==> src/rtl/pi_series_sequencer.sv <==
// Leibniz-series pi in fixed point, sharing one restoring divider across all terms.
// Latency 1 + N*(W+2) cycles from start to done; start is only accepted in IDLE, with no other flow control.
module pi_series_sequencer #(
   parameter int FRAC      = 48,
   parameter int INT       = 3,
   parameter int TERM_BITS = 16
) (
   input  logic                    clk_2,
   input  logic                    reset,
   input  logic                    start,
   input  logic [TERM_BITS-1:0]    n_terms,
   output logic                    busy,
   output logic                    done,
   output logic                    stopped_zero,
   output logic [FRAC+INT:0]       pi,
   output logic [TERM_BITS:0]      a_cur,
   output logic [TERM_BITS-1:0]    term_count
);

   localparam int W  = FRAC + INT + 1;
   localparam int CW = $clog2(W);
   localparam logic [W-1:0]         M       = {{(W-1){1'b0}}, 1'b1} << (FRAC + 2);
   localparam logic [TERM_BITS:0]   A_STEP  = 2;
   localparam logic [TERM_BITS:0]   A_FIRST = 1;
   localparam logic [TERM_BITS-1:0] TC_ONE  = 1;
   localparam logic [CW-1:0]        BIT_TOP = CW'(W - 1);
   localparam logic [CW-1:0]        BIT_ONE = 1;

   typedef enum logic [2:0] {
      S_IDLE,
      S_INIT,
      S_LOAD,
      S_DIV,
      S_ACCUM,
      S_DONE
   } state_t;

   state_t               state;
   logic [TERM_BITS-1:0] n_lat;
   logic                 sign_neg;
   logic [W-1:0]         dividend;
   logic [W-1:0]         quot;
   logic [TERM_BITS:0]   divisor;
   logic [TERM_BITS:0]   rem;
   logic [CW-1:0]        bit_cnt;

   // Remainder never reaches the divisor, so one extra bit covers the shifted value.
   logic [TERM_BITS+1:0] rem_shift;
   logic [TERM_BITS:0]   rem_sub;
   logic                 fits;
   logic [TERM_BITS-1:0] tc_next;

   always_comb begin
      rem_shift = {rem, dividend[W-1]};
      fits      = rem_shift >= {1'b0, divisor};
      rem_sub   = rem_shift[TERM_BITS:0] - divisor;
      tc_next   = term_count + TC_ONE;
   end

   always_ff @(posedge clk_2) begin
      if (reset) begin
         state        <= S_IDLE;
         busy         <= 1'b0;
         done         <= 1'b0;
         stopped_zero <= 1'b0;
         pi           <= '0;
         a_cur        <= A_FIRST;
         term_count   <= '0;
         n_lat        <= '0;
         sign_neg     <= 1'b0;
         dividend     <= '0;
         quot         <= '0;
         divisor      <= '0;
         rem          <= '0;
         bit_cnt      <= '0;
      end else begin
         done <= 1'b0;
         case (state)
            S_IDLE: begin
               if (start) begin
                  n_lat <= n_terms;
                  busy  <= 1'b1;
                  state <= S_INIT;
               end
            end
            S_INIT: begin
               pi           <= '0;
               a_cur        <= A_FIRST;
               term_count   <= '0;
               stopped_zero <= 1'b0;
               sign_neg     <= 1'b0;
               if (n_lat == '0) begin
                  busy  <= 1'b0;
                  done  <= 1'b1;
                  state <= S_DONE;
               end else begin
                  state <= S_LOAD;
               end
            end
            S_LOAD: begin
               dividend <= M;
               divisor  <= a_cur;
               rem      <= '0;
               quot     <= '0;
               bit_cnt  <= BIT_TOP;
               state    <= S_DIV;
            end
            S_DIV: begin
               dividend <= dividend << 1;
               quot     <= {quot[W-2:0], fits};
               rem      <= fits ? rem_sub : rem_shift[TERM_BITS:0];
               if (bit_cnt == '0) begin
                  state <= S_ACCUM;
               end else begin
                  bit_cnt <= bit_cnt - BIT_ONE;
               end
            end
            S_ACCUM: begin
               if (quot == '0) begin
                  stopped_zero <= 1'b1;
                  busy         <= 1'b0;
                  done         <= 1'b1;
                  state        <= S_DONE;
               end else begin
                  // Partial sums stay within (0,4], so wrap-free in W bits.
                  pi         <= sign_neg ? (pi - quot) : (pi + quot);
                  term_count <= tc_next;
                  a_cur      <= a_cur + A_STEP;
                  sign_neg   <= ~sign_neg;
                  if (tc_next == n_lat) begin
                     busy  <= 1'b0;
                     done  <= 1'b1;
                     state <= S_DONE;
                  end else begin
                     state <= S_LOAD;
                  end
               end
            end
            S_DONE: begin
               state <= S_IDLE;
            end
            default: begin
               busy  <= 1'b0;
               state <= S_IDLE;
            end
         endcase
      end
   end

endmodule

==> config.mk <==
export PLATFORM = ihp-sg13g2
export DESIGN_NAME = pi_series_sequencer
export DESIGN_NICKNAME = d
export VERILOG_FILES = /design/src/rtl/pi_series_sequencer.sv
export SDC_FILE = /design/constraint.sdc
export NUM_CORES = 1
export LEC_CHECK = 0
export BUFFER_PORTS_ARGS = -buffer_cell sg13g2_buf_2
export CORE_MARGIN = 22
export CORE_UTILIZATION = 65
export DETAILED_ROUTE_END_ITERATION = 10
export PLACE_DENSITY = 0.86
export REMOVE_ABC_BUFFERS = 1
export SYNTH_ARGS = -nofsm -noshare
export SYNTH_HDL_FRONTEND = slang
export SYNTH_SLANG_ARGS = --single-unit
==> constraint.sdc <==
create_clock -name clk_2 -period 5.9 [get_ports clk_2]
set_input_delay 0.885 -clock clk_2 [delete_from_list [all_inputs] [get_ports clk_2]]
set_output_delay 0.885 -clock clk_2 [all_outputs]
set_load 0.01 [all_outputs]
==> qor.csv, run 1 <==
stage,metric,value,unit
run_status,status,completed,
cts,htreeDepth,2,
final_layout,drive_gt1_frac,0.0628,
route,drt_iter0_drc,1266,
critical_path,cp-start-kind,flip-flop,
power,power,4.71,mW
synth,ys_seq_elements,202,
route,postRouteAntennaNets,0,
timing,slew_viol_final,0,
timing,rsz0062_at_grt,no,
route,vias_per_cell,6.46,
flow_run,drv_cap,0,
synth,yosys_warnings,1,
cts,clock-root-buffer,buf_8,
route,metal3WireLength,25400,µm
grt,grt_overflow,0,
timing,setup_viol,0,
cts,clk_latency,0.31,ns
route,wl_metal2,32500,µm
power,max-vdd-ir-drop,0.00564,V
hold_path,hold_class,flip-flop to flip-flop,
timing,post-route-min-period,4.61,ns
timing,setup_tns,0,ns
route,wl_metal4,4110,µm
cts,hold_buffers,0,
floorplan,num_rows,57,
final_layout,fin_nets,2645,
synth,synthFlopType,dfrbpq_1,
floorplan,core_region_area,46700,µm²
power,powerDensity,142,nW/µm²
timing,max_freq,0.217,GHz
floorplan,die_area,68200,µm²
timing,drv_fanout,0,
power,power.leakage,1010,nW
route,drt_wl_total,62000,µm
route,drc,0,
grt,antenna_found_initial,0,
cts,post_cts_resized,0,
critical_path,path_max_fanout,8,
timing,period_share,0.782,
floorplan,fp.dieW,261,µm
cts,cts.path.max_buffers,3,
placed_design,port_buffers,106,
critical_path,cp.arrival,4.79,ns
final_layout,nFillCells,2302,
floorplan,ioPinCount,107,
floorplan,die_h,261,µm
placed_design,gp_congestion,0.523,
timing,hold_viol_final,0,
cts,postCtsSetupBuffers,0,
synth,ys_types,37,
grt,grt_usage,0.116,
timing,whs,0.303,ns
final_layout,antennaDiodeCount,0,
floorplan,initial_core_util,0.656,
cts,path_clk_slew,0.03,ns
cts,cts_buffers,31,
final_layout,syn_to_final_growth,8.34,%
timing,skew,0.0131,ns
cts,cts_tree,built,
floorplan,taps,0,
synth,yosysSeqAreaShare,0.323,
timing,worst_pin_slew,0.772,ns
critical_path,path_class,flip-flop to flip-flop,
timing,maxSlewHeadroom,0.692,
grt,grt_pass1_wl,99400,µm
critical_path,critPathCaptureType,flip-flop,
route,drt_pass1_iterations,5,
final_layout,fin_util,0.710,
synth,synth_area,30600,µm²
route,wl_per_cell,23.6,µm
route,via_count,16976,
synth,synth_cells,2421,
synth,avgSynthCellArea,12.7,µm²
placed_design,hpwl,48800,µm
cts,clock-sinks,202,
grt,grt_pass1_vias,15778,
critical_path,worst_ep_required_time,6.07,ns
grt,grt_max_degree,9,
==> worst max-delay path, stage by stage, from the launching register on <==
cell and delay, ns:
dfrbpq_1 0.23, nor4_2 0.33, and4_1 0.34, nand3_1 0.23
nor4_1 0.68, nand3_1 0.40, o21ai_1 0.16, a22oi_1 0.15
nand3_1 0.08, a21oi_1 0.08, a21o_1 0.13, nor3_1 0.11
o21ai_1 0.15, a22oi_1 0.19, a21oi_1 0.11, a21o_2 0.15
a21o_2 0.15, a21oi_2 0.08, a221oi_1 0.05, nor3_1 0.15
a21oi_2 0.10, o21ai_1 0.13, a21o_1 0.14, a21oi_1 0.06
nor3_1 0.10
==> per-layer routing <==
layer | vias to the layer above | global-route usage | part of all wire
Metal1 | 8500 | - | -
Metal2 | 7708 | 0.306 | 0.52
Metal3 | 763 | 0.169 | 0.41
Metal4 | 5 | 0.00579 | 0.066
Metal5 | - | 0 | 0.00040
==> sequential cells by signal, indices dropped and copies added, names as in the netlist <==
register,cells
a_cur,17
bit_cnt,6
busy,1
dividend,2
divisor,17
done,1
n_lat,16
pi,52
quot,52
rem,17
sign_neg,1
state,3
stopped_zero,1
term_count,16
==> area by class of cell <==
cell class	count	area [µm²]	area share
flip-flops and latches	202	9900	0.298
clock buffers	34	1430	0.0432
repair buffers	303	2390	0.0720
multi-input cells	1807	17600	0.530
tie cells	202	1470	0.0442
inverters	79	430	0.0130
==> worst paths after layout <==
path              depth (start not counted)                    start                       to  slack, ns
setup / recovery                         24     quot[0]$_SDFFE_PP0P_      pi[51]$_SDFFE_PP0P_       1.29
hold / removal                            2  divisor[4]$_SDFFE_PP0P_  divisor[4]$_SDFFE_PP0P_       0.30
setup reg to reg                         24     quot[0]$_SDFFE_PP0P_      pi[51]$_SDFFE_PP0P_       1.29
hold reg to reg                           2  divisor[4]$_SDFFE_PP0P_  divisor[4]$_SDFFE_PP0P_       0.30
==> kinds of logic (layout without fill, tap and decap cells) <==
kind of cell           after synthesis  in the layout  synth area share
multiplexers                        12             12           0.00711
AO/OA/AOI/OAI                      592            592             0.192
other                                1            202          0.000237
buffers and inverters              411            416             0.103
flip-flops                         202            202             0.323
XOR/XNOR                           182            182            0.0862
AND/OR/NAND/NOR                   1021           1021             0.289
==> Yosys cell counts (all sizes together) (35+ instances only) <==
master	n	share of area
nor2b	41	0.012
a221oi	35	0.017
xnor2	130	0.062
nor2	243	0.058
xor2	52	0.025
inv	79	0.014
and2	51	0.015
nand2	279	0.067
buf	332	0.089
nand2b	43	0.013
a22oi	74	0.026
o21ai	194	0.057
nor3	80	0.024
nand3	120	0.036
a21oi	248	0.074
dfrbpq	202	0.32
nor4	43	0.018
a21o	41	0.017
==> cell usage in the layout, fill, tap and decap left out, drive strengths merged <==
master    n
buf     337
nand2   279
a21oi   248
nor2    243
dfrbpq  202
tiehi   202
o21ai   194
xnor2   130
nand3   120
nor3     80
inv      79
a22oi    74
xor2     52
and2     51
nand2b   43
nor4     43
nor2b    41
a21o     41
a221oi   35
or2      26
nand4    26
or3      22
nand3b   17
and3     14
mux2     12
and4      8
or4       8
==> where the power goes <==
group	internal [mW]	switching, mW	total (mW)
Combinational	0.601	0.969	1.57
Clock	0.771	0.416	1.19
Sequential	1.92	0.0334	1.95
Total	3.29	1.42	4.71
==> through the flow <==
stage	worst slack, ns	area [µm²]	instances
after floorplan	0.765	29400	2290
after global placement	1.61	31800	2593
after CTS	1.36	33200	2627
after global routing	0.877	33200	2627
final	1.29	33200	2627
after detailed placement	1.39	31800	2593
(Power assumes the default switching activity.)
==> run 2, diff against run 1 <==
--- a/config.mk
+++ b/config.mk
@@ -7,9 +7,9 @@
 export LEC_CHECK = 0
 export BUFFER_PORTS_ARGS = -buffer_cell sg13g2_buf_2
 export CORE_MARGIN = 22
-export CORE_UTILIZATION = 65
+export CORE_UTILIZATION = 63
 export DETAILED_ROUTE_END_ITERATION = 10
-export PLACE_DENSITY = 0.86
+export PLACE_DENSITY = 0.83
 export REMOVE_ABC_BUFFERS = 1
 export SYNTH_ARGS = -nofsm -noshare
 export SYNTH_HDL_FRONTEND = slang
==> constraint.sdc (replaced) <==
create_clock -name clk_2 -period 4.4 [get_ports clk_2]
set_input_delay 0.66 -clock clk_2 [delete_from_list [all_inputs] [get_ports clk_2]]
set_output_delay 0.66 -clock clk_2 [all_outputs]
set_load 0.01 [all_outputs]
==> run 2 against run 1 <==
Against the previous run: combinational power is 35% higher; die area is 2.6% higher; non-clock buffer count is 22 higher; clock power is 34% higher; hold slack better by 0.0011 ns; critical path type unchanged; critical endpoint unchanged; largest power group unchanged; highest routed layer unchanged.
==> qor.csv, run 2 (synthesis results as in run 1) <==
stage,metric,value,unit
floorplan,die_h,265,µm
cts,cts_tree,built,
route,drc,0,
timing,setup_viol,0,
flow_run,drv_cap,0,
route,wl_per_cell,23.5,µm
placed_design,gp_congestion,0.520,
critical_path,cp_common_cell,a21oi_2,
route,drt_pass1_iterations,5,
final_layout,most-common-layout-cells,"275 x nand2_1, 241 x a21oi_1, 240 x nor2_1",
critical_path,path_class,flip-flop to flip-flop,
timing,skew,0.0121,ns
timing,worst_pin_slew,0.509,ns
cts,clock-root-buffer,buf_8,
critical_path,worstReg2RegEnd,pi[51]$_SDFFE_PP0P_,
route,postRouteAntennaNets,0,
route,vias_per_cell,6.41,
floorplan,die_area,70000,µm²
timing,maxSlewHeadroom,0.797,
critical_path,cp-start-kind,flip-flop,
timing,whs,0.304,ns
hold_path,hold_end,divisor[0]$_SDFFE_PP0P_,
timing,max_freq,0.243,GHz
run_status,status,completed,
placed_design,hpwl,49300,µm
hold_path,hold_start,a_cur[0]$_SDFFE_PP1P_,
route,via_count,16993,
final_layout,nFillCells,2441,
grt,antenna_found_initial,0,
final_layout,fin_nets,2667,
floorplan,fp.dieW,265,µm
placed_design,dp_worst_setup_slack,0.173,ns
grt,grt_pass1_wl,100000,µm
critical_path,reg2reg_from,quot[2]$_SDFFE_PP0P_,
cts,htreeDepth,2,
cts,path_clk_slew,0.03,ns
final_layout,fin_util,0.692,
final_layout,antennaDiodeCount,0,
power,power.leakage,1090,nW
placed_design,port_buffers,106,
grt,grt_max_degree,9,
critical_path,cp.arrival,4.28,ns
hold_path,hold_class,flip-flop to flip-flop,
timing,setup_slack,0.289,ns
critical_path,max_stage_delay,0.28,ns
power,powerDensity,190,nW/µm²
grt,grt_overflow,0,
timing,slew_viol_final,0,
cts,cts_buffers,31,
timing,hold_viol_final,0,
hold_path,hold_depth,2,
timing,drv_fanout,0,
critical_path,worst_ep_required_time,4.57,ns
route,drt_iter0_drc,1220,
critical_path,path_max_fanout,8,
critical_path,crit_family,compound AO/OA/AOI/OAI gates,
floorplan,num_rows,58,
power,max-vdd-ir-drop,0.00584,V
final_layout,drive_gt1_frac,0.0676,
critical_path,crit_buf_inv,1,
cts,clock-sinks,202,
floorplan,taps,0,
floorplan,initial_core_util,0.634,
timing,post-route-min-period,4.11,ns
floorplan,ioPinCount,107,
critical_path,rrSetupSlack,0.29,ns
grt,grt_usage,0.115,
timing,rsz0062_at_grt,no,
timing,period_share,0.934,
critical_path,slowest_stage,and3_1,
critical_path,r2r_cells,25,
route,drt_wl_total,62300,µm
grt,grt_pass1_vias,15773,
final_layout,largest_registers,"pi: 52 flops, quot: 52 flops",
final_layout,syn_to_final_growth,9.02,%
cts,clk_latency,0.31,ns
final_layout,layout_commonest_cell,nand2_1,
critical_path,critPathCaptureType,flip-flop,
floorplan,core_region_area,48300,µm²
cts,cts.path.max_buffers,3,
-- run 2: per-stage QoR --
stage / setup TNS, ns / cell area, µm² / cells / power, mW
detailed placement: 0 / 31800 / 2597 / 4.70
global placement: 0 / 31800 / 2597 / 4.63
finish: 0 / 33400 / 2649 / 6.33
global route: 0 / 33400 / 2649 / 6.64
CTS: 0 / 33200 / 2631 / 6.29
floorplan: -9.34 / 29400 / 2290 / 4.18
-- run 2: worst register-to-register path, delay by kind of cell, from the launching register on --
family | cells | stage delay [ns]
AOI/OAI and AO/OA | 15 | 1.90
xor gates and xnor gates | 1 | 0.18
buffers and inverters | 1 | 0.17
DFF | 1 | 0.23
and+or+nand+nor | 8 | 1.48
-- run 2: worst max path at each step --
| stage | endpoint | startpoint | cells past startpoint | slack [ns] |
|---|---|---|---|---|
| detailed placement | pi[48]$_SDFFE_PP0P_ | quot[2]$_SDFFE_PP0P_ | 25 | 0.17 |
| global route | pi[51]$_SDFFE_PP0P_ | quot[2]$_SDFFE_PP0P_ | 28 | 0.003 |
| finish | pi[51]$_SDFFE_PP0P_ | quot[2]$_SDFFE_PP0P_ | 25 | 0.29 |
| global placement | pi[49]$_SDFFE_PP0P_ | quot[18]$_SDFFE_PP0P_ | 24 | 0.39 |
| CTS | pi[48]$_SDFFE_PP0P_ | quot[2]$_SDFFE_PP0P_ | 25 | 0.12 |
| floorplan | pi[51]$_SDFFE_PP0P_ | sign_neg$_SDFFE_PP0P_ | 24 | -0.73 |
-- run 2: layout make-up --
cell class / count / area (µm²) / share of cell area
Sequential cell: 202 / 9900 / 0.296
Multi-Input combinational cell: 1807 / 17600 / 0.527
Inverter: 79 / 430 / 0.0129
Tie cell: 202 / 1470 / 0.0439
Clock buffer: 34 / 1430 / 0.0429
Timing Repair Buffer: 325 / 2580 / 0.0772
-- run 2: per-layer routing --
metal / wire (µm) / global-route usage / up-vias
Metal1: - / - / 8558
Metal2: 32200 / 0.305 / 7610
Metal3: 25500 / 0.167 / 813
Metal4: 4540 / 0.00507 / 12
Metal5: 60 / 0 / -
-- run 2: where the power goes --
part	switching, mW	internal [mW]
Sequential	0.0457	2.57
Combinational	1.30	0.819
Clock	0.558	1.03
Total	1.91	4.42
-- run 2: repair_timing --
action,CTS,global route
setup buffers,0,18
hold buffers,0,0
endpoints found under the setup margin,0,5
resized for setup,0,5
==> run 3, diff against run 2 <==
--- a/config.mk
+++ b/config.mk
@@ -7,9 +7,9 @@
 export LEC_CHECK = 0
 export BUFFER_PORTS_ARGS = -buffer_cell sg13g2_buf_2
 export CORE_MARGIN = 22
-export CORE_UTILIZATION = 63
+export CORE_UTILIZATION = 60
 export DETAILED_ROUTE_END_ITERATION = 10
-export PLACE_DENSITY = 0.83
+export PLACE_DENSITY = 0.8
 export REMOVE_ABC_BUFFERS = 1
 export SYNTH_ARGS = -nofsm -noshare
 export SYNTH_HDL_FRONTEND = slang
==> constraint.sdc (replaced) <==
create_clock -name clk_2 -period 4.4 [get_ports clk_2]
set_input_delay 0.66 -clock clk_2 [delete_from_list [all_inputs] [get_ports clk_2]]
set_output_delay 0.66 -clock clk_2 [all_outputs]
set_load 0.1 [all_outputs]
==> run 3 against run 2 <==
Against the previous run: total power increased by 0.45%; sequential share of layout area about the same; clock skew increased by 0.0014 ns; clock power about the same; largest cell class unchanged.
==> qor.csv, run 3 (synthesis results as in run 1) <==
stage,metric,value,unit
cts,clk_latency,0.31,ns
timing,max_freq,0.243,GHz
cts,cts_buffers,31,
floorplan,fp.dieW,270,µm
route,drt_iter0_drc,998,
route,postRouteAntennaNets,0,
route,via_count,16641,
timing,skew,0.0135,ns
critical_path,worst_ep_required_time,4.57,ns
final_layout,antennaDiodeCount,0,
timing,worst_pin_slew,0.483,ns
power,power.leakage,1210,nW
floorplan,die_area,72900,µm²
route,vias_per_cell,6.28,
final_layout,fin_nets,2668,
grt,grt_max_degree,9,
final_layout,layout_commonest_cell,nand2_1,
timing,hold_viol_final,0,
hold_path,hold_end,divisor[13]$_SDFFE_PP0P_,
cts,clock-root-buffer,buf_8,
route,drc,0,
critical_path,rrSetupSlack,0.29,ns
placed_design,hpwl,48700,µm
floorplan,taps,0,
critical_path,critPathCaptureType,flip-flop,
floorplan,initial_core_util,0.609,
cts,clock-sinks,202,
final_layout,most-common-layout-cells,"275 x nand2_1, 240 x a21oi_1, 240 x nor2_1",
run_status,status,completed,
hold_path,hold_class,flip-flop to flip-flop,
cts,cts.path.max_buffers,3,
timing,setup_tns,0,ns
timing,setup_viol,0,
timing,drv_fanout,0,
critical_path,path_class,flip-flop to flip-flop,
floorplan,core_region_area,50300,µm²
critical_path,cp.arrival,4.29,ns
critical_path,cp-start-kind,flip-flop,
critical_path,worstReg2RegEnd,pi[51]$_SDFFE_PP0P_,
floorplan,die_h,270,µm
critical_path,reg2reg_from,quot[18]$_SDFFE_PP0P_,
grt,grt_overflow,0,
power,power,6.36,mW
critical_path,r2r_cells,26,
placed_design,port_buffers,106,
hold_path,hold_depth,2,
final_layout,drive_gt1_frac,0.0664,
floorplan,num_rows,59,
grt,grt_usage,0.109,
final_layout,largest_registers,"pi: 52 flops, quot: 52 flops",
grt,antenna_found_initial,0,
grt,grt_pass1_vias,15785,
placed_design,gp_congestion,0.517,
final_layout,syn_to_final_growth,9.04,%
route,drt_pass1_iterations,6,
route,drt_wl_total,61800,µm
timing,maxSlewHeadroom,0.808,
cts,cts_tree,built,
route,wl_per_cell,23.3,µm
timing,period_share,0.935,
cts,path_clk_slew,0.03,ns
power,powerDensity,190,nW/µm²
grt,grt_pass1_wl,99100,µm
floorplan,ioPinCount,107,
cts,hold_buffers,0,
critical_path,startpoint,quot[18]$_SDFFE_PP0P_,
power,max-vdd-ir-drop,0.00362,V
critical_path,path_max_fanout,8,
cts,htreeDepth,2,
flow_run,drv_cap,0,
timing,post-route-min-period,4.11,ns
timing,slew_viol_final,0,
hold_path,hold_start,divisor[13]$_SDFFE_PP0P_,
run 3: cell types whose count changed in the layout (fill, tap and decap cells not counted):
cell     before  now
buf_2       114  108
inv_2         0    1
a21oi_2       7    8
and4_1        8    7
a21oi_1     241  240
inv_1        79   78
and4_2        0    1
buf_1       209  216
run 3: routing by layer:
layer,GRT usage,wire length (µm),up-vias,share of wire
Metal5,0,20,-,0.00032
Metal3,0.163,26000,596,0.42
Metal1,-,-,8552,-
Metal2,0.283,32700,7487,0.53
Metal4,0.00220,2980,6,0.048
run 3: worst max path at each step:
| stage | slack [ns] | depth (start not counted) | to |
|---|---|---|---|
| 2_1_floorplan | -0.76 | 24 | pi[48]$_SDFFE_PP0P_ |
| 3_3_place_gp | 0.40 | 25 | pi[49]$_SDFFE_PP0P_ |
| 3_5_place_dp | 0.19 | 25 | pi[49]$_SDFFE_PP0P_ |
| 4_1_cts | 0.16 | 25 | pi[49]$_SDFFE_PP0P_ |
| 5_1_grt | -0.003 | 27 | pi[48]$_SDFFE_PP0P_ |
| 6_report | 0.29 | 26 | pi[51]$_SDFFE_PP0P_ |
run 3: power by group:
part           internal, mW  total, mW  switching [mW]
Sequential             2.57       2.62          0.0448
Combinational         0.830       2.16            1.33
Clock                  1.03       1.58           0.549
Total                  4.44       6.36            1.92
run 3: stage by stage:
step / worst slack [ns] / utilization / instance area [µm²] / hold WS, ns / std cells
floorplan: -0.758 / - / 29400 / 0.271 / 2290
global placement: 0.401 / 0.633 / 31800 / 0.286 / 2601
detailed placement: 0.195 / 0.633 / 31800 / 0.292 / 2601
CTS: 0.164 / 0.661 / 33300 / 0.299 / 2635
global route: -0.00342 / 0.664 / 33400 / 0.305 / 2650
finish: 0.286 / 0.664 / 33400 / 0.303 / 2650
run 3: final cells by class:
cell class | instances | area (µm²)
clock buffer | 34 | 1430
fill | 2647 | 16900
inverter | 79 | 432
multi-input combinational | 1807 | 17600
sequential | 202 | 9900
tie | 202 | 1470
timing repair buffer | 326 | 2580
run 3: what timing repair did:
item,in CTS,in global routing
setup buffers,0,15
gates resized for setup,0,7
setup endpoints to repair,0,5
run 3: worst max-delay path: stages (launching register included):
cell and delay, ns:
dfrbpq_1 0.24, or4_1 0.33, nor4_2 0.20, nand3_1 0.23, buf_1 0.17, nor4_1 0.15, buf_1 0.20, nand3_1 0.26
o21ai_1 0.16, a22oi_1 0.15, a21oi_1 0.10, a21oi_1 0.05, a21o_1 0.12, nor3_1 0.10, o21ai_1 0.13, a22oi_1 0.16
a21oi_1 0.10, a21o_2 0.15, a21o_2 0.16, a21oi_2 0.08, a221oi_1 0.06, nor3_1 0.15, a21oi_2 0.10, o21ai_1 0.13
a21o_1 0.14, a21oi_1 0.06, nor3_1 0.09
